## src/rtl/kamus_pkg.sv

```systemverilog
// Shared types for the kamus core: write-back mux options, memory access sizes
// and the memory-stage FSM states.
package kamus_pkg;

  localparam int XLEN   = 32;
  localparam int REG_AW = 5;

  typedef enum logic [1:0] {
    ALU_RESULT = 2'b00,
    MEM_DATA   = 2'b01,
    NEXT_PC    = 2'b10,
    WB_RSVD    = 2'b11
  } wb_options_e;

  typedef enum logic [1:0] {
    MEM_BYTE     = 2'b00,
    MEM_HALF     = 2'b01,
    MEM_WORD     = 2'b10,
    MEM_WORD_ALT = 2'b11
  } mem_size_e;

  typedef enum logic {
    IDLE     = 1'b0,
    WAIT_RSP = 1'b1
  } mem_state_e;

  // Encoding 11 behaves exactly like a word access.
  function automatic mem_size_e norm_size(input logic [1:0] raw);
    mem_size_e s;
    case (raw)
      2'b00:   s = MEM_BYTE;
      2'b01:   s = MEM_HALF;
      default: s = MEM_WORD;
    endcase
    return s;
  endfunction

endpackage

```

## src/rtl/kamus_lsu_align.sv

```systemverilog
// Combinational load/store lane logic: store byte enables and lane replication,
// misalignment detection, and load-data extraction with sign/zero extension.
module kamus_lsu_align
  import kamus_pkg::*;
(
  input  logic [1:0]  acc_size_i,
  input  logic [1:0]  acc_off_i,
  input  logic        acc_is_store_i,
  input  logic [31:0] st_data_i,
  output logic [3:0]  be_o,
  output logic [31:0] wr_data_o,
  output logic        misaligned_o,
  input  logic [1:0]  ld_size_i,
  input  logic [1:0]  ld_off_i,
  input  logic        ld_unsigned_i,
  input  logic [31:0] ld_raw_i,
  output logic [31:0] ld_data_o
);

  mem_size_e   w_acc_size;
  mem_size_e   w_ld_size;
  logic [3:0]  w_st_be;
  logic [31:0] w_shift;
  logic        w_sext;

  // Store lane steering and alignment check for the access currently in MEM.
  always_comb begin
    w_acc_size   = norm_size(acc_size_i);
    w_st_be      = 4'hF;
    wr_data_o    = st_data_i;
    misaligned_o = 1'b0;
    case (w_acc_size)
      MEM_BYTE: begin
        w_st_be   = 4'b0001 << acc_off_i;
        wr_data_o = {4{st_data_i[7:0]}};
      end
      MEM_HALF: begin
        w_st_be      = 4'b0011 << acc_off_i;
        wr_data_o    = {2{st_data_i[15:0]}};
        misaligned_o = acc_off_i[0];
      end
      default: begin
        misaligned_o = |acc_off_i;
      end
    endcase
    if (acc_is_store_i) begin
      be_o = w_st_be;
    end else begin
      be_o = 4'hF;
    end
  end

  // Load extract uses the offset/size captured when the load was granted.
  always_comb begin
    w_ld_size = norm_size(ld_size_i);
    w_shift   = ld_raw_i >> {ld_off_i, 3'b000};
    w_sext    = ~ld_unsigned_i;
    case (w_ld_size)
      MEM_BYTE: ld_data_o = {{24{w_sext & w_shift[7]}}, w_shift[7:0]};
      MEM_HALF: ld_data_o = {{16{w_sext & w_shift[15]}}, w_shift[15:0]};
      default:  ld_data_o = ld_raw_i;
    endcase
  end

endmodule

```

## src/rtl/kamus_mem_stage.sv

```systemverilog
// Memory-access stage: issues L1D requests, waits for load responses, and owns
// the MEM/WB pipeline register; stalls upstream while an access is pending.
module kamus_mem_stage
  import kamus_pkg::*;
(
  input  logic        clk_i,
  input  logic        rst_i,
  input  logic        valid_i,
  input  logic [31:0] ex_rslt_i,
  input  logic [31:0] store_data_i,
  input  logic        mem_rd_en_i,
  input  logic        mem_wr_en_i,
  input  logic [1:0]  mem_size_i,
  input  logic        mem_unsigned_i,
  input  logic        regfile_wr_en_i,
  input  logic [1:0]  wb_mux_sel_i,
  input  logic [4:0]  rd_addr_i,
  input  logic [31:0] next_pc_i,
  output logic        l1d_req_o,
  output logic        l1d_we_o,
  output logic [31:0] l1d_addr_o,
  output logic [3:0]  l1d_be_o,
  output logic [31:0] l1d_wr_data_o,
  input  logic        l1d_gnt_i,
  input  logic        l1d_rvalid_i,
  input  logic [31:0] l1d_rd_data_i,
  output logic        stall_o,
  output logic        misaligned_o,
  output logic        regfile_wr_en_o,
  output logic [31:0] ex_rslt_o,
  output logic [31:0] l1d_rd_data_o,
  output logic [1:0]  wb_mux_sel_o,
  output logic [4:0]  rd_addr_o,
  output logic [31:0] next_pc_o
);

  mem_state_e  r_state;
  mem_state_e  w_next_state;

  logic        w_is_store;
  logic        w_is_load;
  logic        w_mem_op;
  logic        w_misaligned;
  logic        w_misal_op;
  logic        w_req;
  logic        w_stall;
  logic        w_grant_load;
  logic [31:0] w_ld_data;

  logic        w_cap_wr_en;
  logic        w_cap_misal;
  logic [31:0] w_cap_rd_data;

  logic [1:0]  r_ld_size;
  logic [1:0]  r_ld_off;
  logic        r_ld_unsigned;

  logic        r_wr_en;
  logic        r_misal;
  logic [31:0] r_ex_rslt;
  logic [31:0] r_rd_data;
  wb_options_e r_wb_mux_sel;
  logic [4:0]  r_rd_addr;
  logic [31:0] r_next_pc;

  assign w_is_store = mem_wr_en_i;
  assign w_is_load  = mem_rd_en_i & ~mem_wr_en_i;
  assign w_mem_op   = valid_i & (mem_rd_en_i | mem_wr_en_i);
  assign w_misal_op = w_mem_op & w_misaligned;

  kamus_lsu_align u_align (
    .acc_size_i     (mem_size_i),
    .acc_off_i      (ex_rslt_i[1:0]),
    .acc_is_store_i (w_is_store),
    .st_data_i      (store_data_i),
    .be_o           (l1d_be_o),
    .wr_data_o      (l1d_wr_data_o),
    .misaligned_o   (w_misaligned),
    .ld_size_i      (r_ld_size),
    .ld_off_i       (r_ld_off),
    .ld_unsigned_i  (r_ld_unsigned),
    .ld_raw_i       (l1d_rd_data_i),
    .ld_data_o      (w_ld_data)
  );

  // FSM state register.
  always_ff @(posedge clk_i) begin
    if (rst_i) begin
      r_state <= IDLE;
    end else begin
      r_state <= w_next_state;
    end
  end

  // Next state, request and stall; a response seen in IDLE is simply ignored.
  always_comb begin
    w_next_state = r_state;
    w_req        = 1'b0;
    w_stall      = 1'b0;
    w_grant_load = 1'b0;
    if (rst_i) begin
      w_next_state = IDLE;
    end else begin
      case (r_state)
        IDLE: begin
          if (w_mem_op && !w_misaligned) begin
            w_req   = 1'b1;
            w_stall = ~l1d_gnt_i;
            if (l1d_gnt_i && w_is_load) begin
              w_next_state = WAIT_RSP;
              w_stall      = 1'b1;
              w_grant_load = 1'b1;
            end else begin
              w_next_state = IDLE;
            end
          end else begin
            w_next_state = IDLE;
          end
        end
        WAIT_RSP: begin
          if (l1d_rvalid_i) begin
            w_next_state = IDLE;
          end else begin
            w_stall = 1'b1;
          end
        end
        default: begin
          w_next_state = IDLE;
        end
      endcase
    end
  end

  // Values written into MEM/WB when the stage is not stalled.
  always_comb begin
    w_cap_wr_en   = valid_i & regfile_wr_en_i & ~w_misal_op;
    w_cap_misal   = 1'b0;
    w_cap_rd_data = 32'h0000_0000;
    if (r_state == WAIT_RSP) begin
      w_cap_rd_data = w_ld_data;
    end else begin
      w_cap_misal = w_misal_op;
    end
  end

  // Load offset/size/sign captured at grant, since EX/MEM may change afterwards.
  always_ff @(posedge clk_i) begin
    if (rst_i) begin
      r_ld_size     <= 2'b00;
      r_ld_off      <= 2'b00;
      r_ld_unsigned <= 1'b0;
    end else if (w_grant_load) begin
      r_ld_size     <= mem_size_i;
      r_ld_off      <= ex_rslt_i[1:0];
      r_ld_unsigned <= mem_unsigned_i;
    end
  end

  // MEM/WB register: stalled cycles insert a bubble, other fields hold.
  always_ff @(posedge clk_i) begin
    if (rst_i) begin
      r_wr_en      <= 1'b0;
      r_misal      <= 1'b0;
      r_ex_rslt    <= 32'h0000_0000;
      r_rd_data    <= 32'h0000_0000;
      r_wb_mux_sel <= ALU_RESULT;
      r_rd_addr    <= 5'd0;
      r_next_pc    <= 32'h0000_0000;
    end else if (w_stall) begin
      r_wr_en <= 1'b0;
      r_misal <= 1'b0;
    end else begin
      r_wr_en      <= w_cap_wr_en;
      r_misal      <= w_cap_misal;
      r_ex_rslt    <= ex_rslt_i;
      r_rd_data    <= w_cap_rd_data;
      r_wb_mux_sel <= wb_options_e'(wb_mux_sel_i);
      r_rd_addr    <= rd_addr_i;
      r_next_pc    <= next_pc_i;
    end
  end

  assign l1d_req_o       = w_req;
  assign l1d_we_o        = valid_i & w_is_store;
  assign l1d_addr_o      = {ex_rslt_i[31:2], 2'b00};
  assign stall_o         = w_stall;
  assign misaligned_o    = r_misal;
  assign regfile_wr_en_o = r_wr_en;
  assign ex_rslt_o       = r_ex_rslt;
  assign l1d_rd_data_o   = r_rd_data;
  assign wb_mux_sel_o    = r_wb_mux_sel;
  assign rd_addr_o       = r_rd_addr;
  assign next_pc_o       = r_next_pc;

endmodule

```

## config.mk

```make
export PLATFORM = ihp-sg13g2
export DESIGN_NAME = kamus_mem_stage
export DESIGN_NICKNAME = d
export VERILOG_FILES = /design/src/rtl/kamus_pkg.sv /design/src/rtl/kamus_lsu_align.sv /design/src/rtl/kamus_mem_stage.sv
export SDC_FILE = /design/constraint.sdc
export NUM_CORES = 1
export LEC_CHECK = 0
export BUFFER_PORTS_ARGS = -buffer_cell sg13g2_buf_1
export CAP_MARGIN = 20
export CORE_MARGIN = 30
export CORE_UTILIZATION = 50
export CTS_CLUSTER_DIAMETER = 200
export CTS_CLUSTER_SIZE = 5
export DETAILED_ROUTE_END_ITERATION = 8
export HOLD_SLACK_MARGIN = 0.12
export PLACE_DENSITY = 0.83
export SLEW_MARGIN = 20
export SYNTH_ARGS = -nofsm -noshare
export SYNTH_HDL_FRONTEND = slang
export SYNTH_HIERARCHICAL = 1
export SYNTH_SLANG_ARGS = --single-unit
```

## constraint.sdc

```tcl
create_clock -name clk_i -period 2.85 [get_ports clk_i]
set_input_delay 0.57 -clock clk_i [delete_from_list [all_inputs] [get_ports clk_i]]
set_output_delay 0.57 -clock clk_i [all_outputs]
set_load 0.1 [all_outputs]
```

==> Word-level counts from Yosys, hierarchy flattened <==
Cells that the tools add are included.
{ "classes": {"n_addsub": 0, "n_mul": 0, "div_mod_pow": 0, "magnitude_cmp": 0, "eq_ne": 4, "shift": 3, "muxes": 21, "bitwise": 14, "n_reduce_logical": 10} }
{ "op_table": {"columns": ["op", "n"], "rows": [
  ["case mux 32 bit (2 select lines)", 2],
  ["2-to-1 mux 32 bit", 1],
  ["right shift 32 x 5 -> 16 bit", 1],
  ["2-to-1 mux 1 bit", 11],
  ["bitwise AND 1 bit", 8],
  ["equality test 2 x 1 -> 1 bit (second input constant)", 4],
  ["zero test 2 bit", 4],
  ["case mux 2 bit (2 select lines)", 2],
  ["case mux 4 bit (2 select lines)", 1],
  ["case mux 1 bit (2 select lines)", 3],
  ["NOT 1 bit", 5],
  ["2-to-1 mux 4 bit", 1],
  ["OR reduction 2 bit", 2],
  ["<< shifter 1 x 2 -> 4 bit (first input constant)", 1],
  ["<< shifter 2 x 2 -> 4 bit (first input constant)", 1],
  ["OR reduction 3 bit", 1],
  ["logical AND 1 bit", 2],
  ["zero test 1 bit", 1],
  ["OR 1 bit", 1]
]} }
{ "word_totals": {"ff_bits": 111, "latch_bits": 0, "mem_bits_rw": 0, "mem_bits_ro": 0, "input_bits": 146, "out_inout_bits": 176, "elab_cells": 63, "n_memories": 0} }

==> Longest topological paths before layout <==
Gate-level depths: netlist of the first run.
{ "depth": {"word_depth": 10, "depth_mapped": 10, "mapped_depth_nobuf": 6} }

==> Modules after synthesis <==
The synthesis of the first run kept the hierarchy.
{ "modules_own_cells": {"columns": ["mod", "n_inst", "cells_each", "area_each_um2", "seq_area_each_um2"], "rows": [
  ["kamus_mem_stage", 1, 531, 10030.0, 5437.8],
  ["kamus_lsu_align", 1, 184, 2091.4, 0.0]
]} }

==> Worst setup path after synthesis of the first run <==
Ideal clock, no wire load.
{ "synth_timing": {"path_kind": "in2out", "start": "input mem_size_i[1]", "end": "output stall_o", "arrival_ns": 2.171, "required_ns": 2.280, "setup_slack_ns": 0.109, "cell_stages": 10, "path_buffers": 5, "path_cell_list": "buf_1 -> buf_1 -> a21oi_1 -> a21oi_1 -> nor4_2 -> buf_4 -> nor2_2 -> buf_16 -> buf_16 -> nor2_1"} }
{ "synth_between": {"elab_chain_len": 9, "word_cells_on_any_way": 11, "cone_classes": "2 x eq/ne; 5 x mux; 4 x reduce/logical"} }
{ "synth_rtl": {"columns": ["element", "line_no", "text"], "rows": [
  ["start, declared", "kamus_mem_stage.sv:13", "input logic [1:0] mem_size_i,"],
  ["equality test 2 x 1 -> 1 bit / zero test 2 bit (equally long branches)", "kamus_pkg.sv:30", "case (raw)"],
  ["case mux 2 bit (2 select lines) (*)", "kamus_pkg.sv:30", null],
  ["equality test 2 x 1 -> 1 bit / zero test 2 bit (equally long branches)", "kamus_lsu_align.sv:32", "case (w_acc_size)"],
  ["case mux 1 bit (2 select lines) (*)", "kamus_lsu_align.sv:32", null],
  ["via w_misaligned", "kamus_mem_stage.sv:43", "logic w_misaligned;"],
  ["zero test 1 bit (*)", "kamus_mem_stage.sv:106", "if (w_mem_op && !w_misaligned) begin"],
  ["logical AND 1 bit (*)", "kamus_mem_stage.sv:106", null],
  ["2-to-1 mux 1 bit (*)", "kamus_mem_stage.sv:106", null],
  ["case mux 1 bit (2 select lines) (*)", "kamus_mem_stage.sv:104", "case (r_state)"],
  ["2-to-1 mux 1 bit (*)", "kamus_mem_stage.sv:101", "if (rst_i) begin"],
  ["end, declared", "kamus_mem_stage.sv:27", "output logic stall_o,"]
]} }
Mark *: on every way through the listed nets, which the timed path passes. The rest lies on a longest branch.

==> Final worst setup path of the first run <==
{ "layout_timing": {"start": "input mem_size_i[0]", "end": "output l1d_wr_data_o[29]"} }
{ "layout_between": {"elab_chain_len": 4, "word_cells_on_any_way": 6, "cone_classes": "2 x eq/ne; 2 x mux; 2 x reduce/logical"} }
{ "layout_rtl": {"columns": ["element", "line_no", "text"], "rows": [
  ["equality test 2 x 1 -> 1 bit / zero test 2 bit (equally long branches)", "kamus_pkg.sv:30", null],
  ["case mux 2 bit (2 select lines) (*)", "kamus_pkg.sv:30", null],
  ["equality test 2 x 1 -> 1 bit / zero test 2 bit (equally long branches)", "kamus_lsu_align.sv:32", null],
  ["case mux 32 bit (2 select lines) (*)", "kamus_lsu_align.sv:32", null],
  ["end, declared", "kamus_mem_stage.sv:23", "output logic [31:0] l1d_wr_data_o,"]
]} }
Every way passes the cells marked *; elsewhere a longest branch is shown, timed or not.

==> flow_summary.json, run 1 <==
{
  "outcome": "complete, but fails checks",
  "violations": "max-fanout violations",
  "path_cells": "buf_1, buf_1, buf_1, a21oi_1, o21ai_1, buf_1",
  "area_growth_pct": 27.6,
  "dp_cells": 1118,
  "hold_end": "l1d_rd_data_o[29]$_SDFFE_PP0N_",
  "fill_cells": 1253,
  "rrSetupSlack_ns": 1.22,
  "use_metal2_pct": 22.4,
  "synth_xor_area_share_pct": 0,
  "fp.coreArea_mm2": 0.0240,
  "worstPathBufferInverterCount": 4,
  "seq_area_frac_synth_pct": 44.9,
  "finalCriticalPeriod_ns": 2.24,
  "final_common_cell": "buf_1",
  "post_cts_resized": 0,
  "power.leakage_nw": 619,
  "path_class": "primary input to output pin",
  "drt_wl_total_mm": 32.6,
  "r2r_cells": 9,
  "fp-row-count": 41,
  "ios": 322,
  "grt_usage_pct": 9.07,
  "grt_pass1_vias": 6120,
  "stdcell_area_mm2": 0.0155,
  "syn_area_mm2": 0.0121,
  "synth_comb_area_leader": "simple AND/OR/NAND/NOR gates",
  "cp.arrival_ns": 1.67,
  "cts-buffers-inserted": 17,
  "avgViaCountPerCell": 5.24,
  "die_y_um": 216,
  "cpLargestDelayFamily": "buffers and inverters",
  "ff_latch_area_mm2": 0.00544,
  "instances_no_fill": 1136,
  "crit_path_top_delay_cell": "buf_1",
  "cts_tree": "built",
  "postSynthAreaPerCell_um2": 17.0,
  "max_stage_delay_ns": 0.37,
  "place_hpwl_mm": 28.6,
  "drv_fanout": 1,
  "r2r-start": "r_ld_off[0]$_SDFFE_PP0P_",
  "cap_violations": 0,
  "antenna_cells": 0,
  "wl_per_cell_um": 28.7,
  "place_area_mm2": 0.0147,
  "critPathMaxFanout": 8,
  "rsz0062_at_grt": "no",
  "final_hold_viol_count": 0,
  "utilization_pct": 64.4,
  "cts_hold_buf": 0,
  "cts_setup_buffers": 0,
  "ant_nets": 0,
  "root_buffer": "buf_8",
  "whs_path_depth": 2,
  "max_freq_ghz": 0.447,
  "multiInputGateArea_mm2": 0.00558,
  "max-vdd-ir-drop_uv": 4610,
  "holdCritPathClass": "register to register",
  "cts_buffer_depth": 2,
  "die_w_um": 216,
  "synth-simple-area-share_pct": 17.5,
  "synth_cell_types": 29,
  "critPathLaunchType": "primary input",
  "tapCellCount": 0,
  "drive_above_1_share_pct": 2.02,
  "end_kind": "output pin",
  "grt_pass1_wl_mm": 46.0,
  "use_metal3_pct": 14.6,
  "worst_clock_skew_ns": 0.0128,
  "gr-total-overflow": 0,
  "drv_slew": 0,
  "final_cell_mix": "buf_1 (389), nor2b_1 (156), mux2_1 (112)",
  "hold_start": "l1d_rd_data_o[29]$_SDFFE_PP0N_",
  "gp_congestion": 0.632,
  "vias": 5953,
  "fin_nets": 1283,
  "synthCells": 715,
  "metal4_usage_pct": 0.105,
  "drc": 0,
  "grt_max_degree": 17,
  "critPathRequiredTime_ns": 2.28,
  "busiest_layer": "Metal2",
  "first_iter_violations": 343,
  "cts.sinks": 111,
  "setup_viol": 0,
  "clk_pin_slew_ns": 0.03,
  "portBuffers": 319,
  "die_area_mm2": 0.0465,
  "synth_mux_area_share_pct": 17.1,
  "setup_tns_ns": 0,
  "power_density_mw_per_mm2": 283,
  "crit_top_cell": "buf_1",
  "ys_warn_count": 4,
  "maxSlewHeadroom_pct": 77.5,
  "worstSkewPairLatency_ns": 0.30,
  "fin_crit_sh_pct": 78.5,
  "antenna_found_initial": 0,
  "r2r_end": "l1d_rd_data_o[12]$_SDFFE_PP0N_",
  "synth-seq-cells": 111,
  "cts_max_level": 4,
  "firstDrtPassIters": 6,
  "worst_pin_slew_ns": 0.565,
  "synth-compound-area-share_pct": 11.5,
  "initial_core_util_pct": 50.4
}
==> Yosys cell counts (all sizes together) <==
library cell / count / area, µm²
a21o: 16 / 203
a21oi: 57 / 517
a221oi: 1 / 14.5
a22oi: 16 / 174
and2: 4 / 36.3
and3: 1 / 12.7
buf: 98 / 1060
dfrbpq: 111 / 5440
inv: 6 / 32.7
mux2: 112 / 2030
mux4: 1 / 38.1
nand2: 54 / 392
nand2b: 6 / 59.9
nand3b: 1 / 12.7
nor2: 12 / 94.3
nor2b: 157 / 1430
nor3: 2 / 18.1
nor4: 3 / 43.5
o21ai: 53 / 481
or2: 2 / 18.1
tiehi: 1 / 7.26
tielo: 1 / 7.26
==> worst max-delay path by stage <==
stage                              from                         end  slack, ns  cells after the start
after floorplan           mem_size_i[1]                     stall_o       0.11                     10
after global placement    mem_size_i[0]  next_pc_o[17]$_SDFFE_PP0N_       0.63                      9
after detailed placement  mem_size_i[0]  next_pc_o[17]$_SDFFE_PP0N_       0.54                      9
after CTS                 mem_size_i[0]           l1d_wr_data_o[29]       0.61                      6
after global routing      mem_size_i[0]                     stall_o       0.51                      8
final                     mem_size_i[0]           l1d_wr_data_o[29]       0.61                      6
==> kinds of logic (layout without fill, tap and decap cells) <==
kind of cell           Yosys count  count (layout)
AOI/OAI and AO/OA              143             143
and+or+nand+nor                242             242
other                            2             113
muxes                          113             113
DFF                            111             111
buffers and inverters          104             414
==> worst reg2reg max path, stage by stage, from the launching register on <==
cell      delay (ns)
dfrbpq_1        0.25
buf_1           0.20
buf_1           0.19
buf_1           0.22
mux2_1          0.21
a22oi_1         0.10
a21oi_1         0.09
mux2_1          0.14
nand2_1         0.04
a21oi_1         0.06
==> final cells by class <==
class                      instances  area share, %
clock inverter                     1         0.0352
multi-input combinational        498           36.0
inverter                           6          0.211
sequential                       111           35.2
tie                              113           5.30
clock buffer                      17           4.84
timing repair buffer             390           18.4
==> flip-flops by register name, summed over array words and instances (netlist names) <==
name	count
r_state	1
ex_rslt_o	32
wb_mux_sel_o	2
l1d_rd_data_o	32
regfile_wr_en_o	1
next_pc_o	32
r_ld_size	2
r_ld_unsigned	1
rd_addr_o	5
misaligned_o	1
r_ld_off	2
==> power breakdown <==
group	switching, mW	internal (mW)	total [mW]
Clock	0.427	0.841	1.27
Sequential	0.0232	2.19	2.21
Combinational	0.662	0.226	0.888
Total	1.11	3.26	4.37
==> layer usage <==
layer   part of all wire, %  wire length (µm)
Metal5                0.049                16
Metal4                  2.3               760
Metal3                   45             14600
Metal2                   53             17300
==> through the flow <==
stage               power [mW]  setup WS (ns)  hold WS [ns]
global route              4.49          0.506         0.320
finish                    4.37          0.613         0.302
CTS                       4.39          0.615         0.306
global placement          3.11          0.631         0.294
floorplan                 2.97          0.109         0.281
detailed placement        3.12          0.538         0.297
No activity file was read; power rests on OpenSTA's default activity.
==> run 2, diff against run 1 <==
ABC_AREA = 1   (was not set)
CORE_UTILIZATION = 45   (was 50)
PLACE_DENSITY = 0.79   (was 0.83)
clock period = 1.95 ns   (was 2.85 ns; I/O delays follow)
==> run 2 against run 1 <==
Compared with the run above: the flow still finishes with violations (max-fanout violations); utilization shrank 4.0 points; combinational power grew 48%; worst hold slack lost 0.052 ns; power grew 47%; non-clock buffer count grew 17; critical path depth is the same; largest cell class is now sequential cells.
==> flow_summary.json, run 2 <==
{
  "final_hold_viol_count": 0,
  "route.metal3.wl_mm": 15.3,
  "grt_pass1_wl_mm": 48.5,
  "max-vdd-ir-drop_uv": 7670,
  "rsz0062_at_grt": "no",
  "ant_nets": 0,
  "drc": 0,
  "final_common_cell": "buf_1",
  "grt_pass1_vias": 6580,
  "cts_setup_buffers": 0,
  "hold_end": "regfile_wr_en_o$_SDFF_PP0_",
  "rrSetupSlack_ns": 0.42,
  "yosys.area.top_type": "dfrbpq_1",
  "first_iter_violations": 337,
  "die_area_mm2": 0.0489,
  "setup_tns_ns": 0,
  "antenna_found_initial": 0,
  "synth-seq-cells": 111,
  "finalCriticalPeriod_ns": 1.80,
  "critPathMaxFanout": 8,
  "synth-simple-area-share_pct": 36.5,
  "vias": 6343,
  "clk_pin_slew_ns": 0.03,
  "drt_wl_total_mm": 34.1,
  "cts.sinks": 111,
  "hold_start": "regfile_wr_en_i",
  "cts_tree": "built",
  "fin_nets": 1373,
  "gr-total-overflow": 0,
  "worst_clock_skew_ns": 0.00241,
  "die_w_um": 221,
  "r2r-start": "r_ld_off[0]$_SDFFE_PP0P_",
  "tapCellCount": 0,
  "cts_max_level": 4,
  "cap_violations": 0,
  "r2r_end": "l1d_rd_data_o[12]$_SDFFE_PP0N_",
  "outcome": "complete, but fails checks",
  "synth_top_area_share_pct": 46.6,
  "setup_viol": 0,
  "power_density_mw_per_mm2": 417,
  "path_cells": "buf_1, buf_1, buf_1, buf_1, mux2_1, buf_2",
  "grt_max_degree": 17,
  "post_cts_resized": 0,
  "avgViaCountPerCell": 5.17,
  "final_cell_mix": "buf_1 (364), nand3_1 (181), nand2_1 (175)",
  "worst_pin_slew_ns": 0.479,
  "drive_above_1_share_pct": 11.6,
  "wl_metal2_mm": 17.9,
  "fp.coreArea_mm2": 0.0255,
  "critPathRequiredTime_ns": 1.56,
  "whs_path_depth": 3,
  "cts_hold_buf": 0,
  "crit_path_top_delay_cell": "buf_1",
  "drv_slew": 0,
  "portBuffers": 319,
  "area_growth_pct": 32.0,
  "synth.most_common_cell": "nand3_1",
  "drv_fanout": 1,
  "synth_xor_area_share_pct": 0,
  "path_class": "primary input to output pin",
  "fp-row-count": 42,
  "antenna_cells": 0,
  "gp_congestion": 0.620,
  "place_hpwl_mm": 29.8,
  "root_buffer": "buf_8",
  "worstSkewPairLatency_ns": 0.30,
  "synth_cell_types": 25,
  "ios": 322,
  "cts-buffers-inserted": 17,
  "fin_crit_sh_pct": 92.3,
  "worstPathBufferInverterCount": 5,
  "initial_core_util_pct": 45.7,
  "max_stage_delay_ns": 0.20,
  "wl_per_cell_um": 27.8,
  "synth_comb_area_leader": "simple AND/OR/NAND/NOR gates",
  "synth.area.top_cells": "dfrbpq_1 (47%), nand3_1 (14%), nand2_1 (11%)",
  "r2r_cells": 11,
  "postSynthAreaPerCell_um2": 14.8,
  "synth-compound-area-share_pct": 3.70,
  "synth_mux_area_share_pct": 1.24,
  "crit_top_cell": "buf_1",
  "end_kind": "output pin",
  "ys_warn_count": 4,
  "die_y_um": 221,
  "cts_buffer_depth": 2,
  "critPathLaunchType": "primary input",
  "synth-main-ff-cell": "dfrbpq_1",
  "syn_area_mm2": 0.0117,
  "violations": "max-fanout violations",
  "maxSlewHeadroom_pct": 80.9,
  "holdCritPathClass": "primary input to register",
  "power.leakage_nw": 713,
  "grt_usage_pct": 9.01,
  "cpLargestDelayFamily": "buffers and inverters",
  "metal4WireLength_um": 976,
  "fin_hold_ws_ns": 0.249,
  "cp.arrival_ns": 1.41,
  "max_freq_ghz": 0.556,
  "synthCells": 788,
  "yosys-top-cells-count": "nand3_1 (181), nand2_1 (176), dfrbpq_1 (111)",
  "firstDrtPassIters": 4,
  "seq_area_frac_synth_pct": 46.6
}
==> run 2: stage by stage <==
| stage | total power, mW | setup WS [ns] | util [%] | cells | instance area, µm² |
|---|---|---|---|---|---|
| global placement | 4.57 | 0.172 | 57.4 | 1208 | 14600 |
| floorplan | 4.28 | 0.0266 | - | 899 | 12500 |
| finish | 6.43 | 0.150 | 60.3 | 1226 | 15400 |
| detailed placement | 4.59 | 0.0947 | 57.4 | 1208 | 14600 |
| global route | 6.62 | 0.0825 | 60.3 | 1226 | 15400 |
| CTS | 6.47 | 0.157 | 60.3 | 1226 | 15400 |
==> run 2: power by group <==
part           switching, mW  internal, mW
registers             0.0377          3.21
logic                   1.04         0.273
clock network          0.639          1.23
==> run 2: cell type report <==
cell class	instances	area, µm²
multi-input combinational	548	4840
sequential	111	5440
fill	1438	10100
clock inverter	1	5.44
clock buffer	17	749
timing repair buffer	407	3380
tie	113	820
inverter	29	172
==> run 2: worst max path at each step <==
| stage | from | endpoint | depth (start not counted) |
|---|---|---|---|
| floorplan | mem_size_i[1] | stall_o | 13 |
| global placement | mem_size_i[0] | l1d_rd_data_o[18]$_SDFFE_PP0N_ | 12 |
| detailed placement | mem_size_i[0] | l1d_rd_data_o[3]$_SDFFE_PP0N_ | 12 |
| CTS | mem_size_i[1] | l1d_wr_data_o[16] | 6 |
| global route | mem_size_i[1] | l1d_wr_data_o[21] | 6 |
| finish | mem_size_i[1] | l1d_wr_data_o[16] | 6 |
==> run 2: kinds of logic (layout without fill, tap and decap cells) <==
group,count (synthesis),count (layout)
buf+inv,127,454
other cells,2,113
simple gates,494,494
compound gates,46,46
flops,111,111
mux,8,8
==> run 2: per-layer routing <==
| layer | share of wire [%] | GRT usage [%] |
|---|---|---|
| Metal5 | 0.082 | 0 |
| Metal4 | 2.9 | 0.116 |
| Metal3 | 45 | 14.8 |
| Metal2 | 52 | 21.9 |
==> run 2: tightest hold or removal path: cells and delay by family <==
kind / cells / cell delay [ns]
buffers and inverters: 1 / 0.05
and+or+nand+nor: 2 / 0.07
==> run 3, diff against run 2 <==
clock period = 1.4 ns   (was 1.95 ns; I/O delays follow)
==> run 3 against run 2 <==
Compared with the run above: the flow still finishes with violations (max-fanout violations); global-route usage is 0.34 points higher; clock power is 39% higher; first-iteration DRC count increased by 19%; critical path type unchanged; flip-flop and latch count stayed put; highest routed layer unchanged; critical path depth unchanged; non-clock buffer count grew 63.
==> flow_summary.json, run 3 (synthesized netlist as in run 2, its figures left out) <==
{
  "outcome": "complete, but fails checks",
  "violations": "max-fanout violations",
  "worst_clock_skew_ns": 0.00447,
  "power.leakage_nw": 675,
  "tapCellCount": 0,
  "fin_nets": 1436,
  "fin_crit_sh_pct": 96.0,
  "drv_fanout": 1,
  "max_freq_ghz": 0.744,
  "grt_pass1_wl_mm": 50.7,
  "die_w_um": 221,
  "end_kind": "output pin",
  "critPathRequiredTime_ns": 1.12,
  "gr-total-overflow": 0,
  "cts_max_level": 4,
  "max-vdd-ir-drop_uv": 8200,
  "worstSkewPairLatency_ns": 0.30,
  "cts_tree": "built",
  "place_hpwl_mm": 30.0,
  "final_hold_viol_count": 0,
  "cp.arrival_ns": 1.06,
  "grt_max_degree": 17,
  "die_area_mm2": 0.0489,
  "holdCritPathClass": "primary input to register",
  "fill_cells": 1313,
  "stdcell_area_mm2": 0.0166,
  "instances_no_fill": 1289,
  "drive_above_1_share_pct": 17.9,
  "initial_core_util_pct": 45.7,
  "drt_wl_total_mm": 35.0,
  "antenna_cells": 0,
  "cap_violations": 0,
  "firstDrtPassIters": 5,
  "first_iter_violations": 401,
  "finalCriticalPeriod_ns": 1.34,
  "antenna_found_initial": 0,
  "vias": 6502,
  "avgViaCountPerCell": 5.04,
  "dp_cells": 1242,
  "drc": 0,
  "rsz0062_at_grt": "yes",
  "ios": 322,
  "worst_pin_slew_ns": 0.462,
  "finalPower_mw": 9.12,
  "cts.sinks": 111,
  "die_y_um": 221,
  "maxSlewHeadroom_pct": 81.6,
  "grt_pass1_vias": 6851,
  "cts-buffers-inserted": 17,
  "portBuffers": 319,
  "critPathMaxFanout": 8,
  "place_area_mm2": 0.0154,
  "fp.coreArea_mm2": 0.0255,
  "path_class": "primary input to output pin",
  "ant_nets": 0,
  "area_growth_pct": 42.4,
  "power_density_mw_per_mm2": 549,
  "setup_viol": 0,
  "final_common_cell": "buf_1",
  "setup_tns_ns": 0,
  "drv_slew": 0,
  "gp_congestion": 0.620,
  "wl_per_cell_um": 27.1,
  "clk_pin_slew_ns": 0.03,
  "final_cell_mix": "buf_1 (331), nand3_1 (181), nand2_1 (169)",
  "cts_buffer_depth": 2,
  "root_buffer": "buf_8",
  "fp-row-count": 42,
  "critPathLaunchType": "primary input",
  "grt_usage_pct": 9.35
}
## run 3: cell types whose count changed in the layout (fill, tap and decap cells not counted)
cell,delta
nand2_2,+6
nor2b_1,-2
buf_2,+44
nor3_2,+1
nor2b_2,+2
buf_16,+1
buf_1,-33
dlygate4sd3_1,+16
nor3_1,-1
buf_4,+12
nand2_1,-6
buf_8,+23
## run 3: final timing paths
check,start,to,slack (ns),cells past startpoint
max,mem_size_i[1],l1d_wr_data_o[21],0.06,6
min,wb_mux_sel_i[1],wb_mux_sel_o[1]$_SDFFE_PP0N_,0.14,3
max reg2reg,r_ld_off[1]$_SDFFE_PP0P_,l1d_rd_data_o[11]$_SDFFE_PP0N_,0.14,7
min reg2reg,l1d_rd_data_o[8]$_SDFFE_PP0N_,l1d_rd_data_o[8]$_SDFFE_PP0N_,0.29,2
## run 3: cell type report
class / count / area (µm²) / area share (%)
Clock buffer: 17 / 749 / 4.51
Clock inverter: 1 / 5.44 / 0.0327
Inverter: 29 / 172 / 1.04
Multi-Input combinational cell: 548 / 4880 / 29.3
Sequential cell: 111 / 5440 / 32.7
Tie cell: 113 / 820 / 4.93
Timing Repair Buffer: 470 / 4560 / 27.4
## run 3: power breakdown
part           internal [mW]  switching, mW  total (mW)
logic                  0.533           1.47        2.01
registers               4.47         0.0517        4.52
clock network           1.71          0.877        2.59
total                   6.72           2.40        9.12
## run 3: repair_timing
item	4_1_cts	5_1_grt
gates cloned	0	0
resized for setup	5	15
hold buffers	11	5
pin swaps	3	7
hold endpoints to repair	11	5
endpoints found under the setup margin	51	56
setup buffers	12	4
## run 3: stage by stage
| stage | hold slack (ns) | utilization (%) | setup slack [ns] |
|---|---|---|---|
| 4_1_cts | 0.120 | 64.4 | 0.0137 |
| 2_1_floorplan | 0.278 | - | -0.295 |
| 5_1_grt | 0.121 | 65.1 | -0.0136 |
| 6_report | 0.143 | 65.1 | 0.0557 |
| 3_5_place_dp | 0.287 | 60.3 | -0.467 |
| 3_3_place_gp | 0.279 | 60.3 | -0.147 |
## run 3: worst max-delay path: stages
cell and delay [ns]:
buf_2 0.07, buf_2 0.08, buf_2 0.08, buf_1 0.19, mux2_1 0.21, buf_4 0.14
## run 3: routing by layer
metal / routed length [µm] / share of wire, % / vias to the layer above / track usage [%]
Metal5: 13 / 0.037 / - / 0
Metal4: 839 / 2.4 / 2 / 0
Metal3: 16200 / 46 / 151 / 15.3
Metal2: 17900 / 51 / 2842 / 22.8
Metal1: - / - / 3507 / -
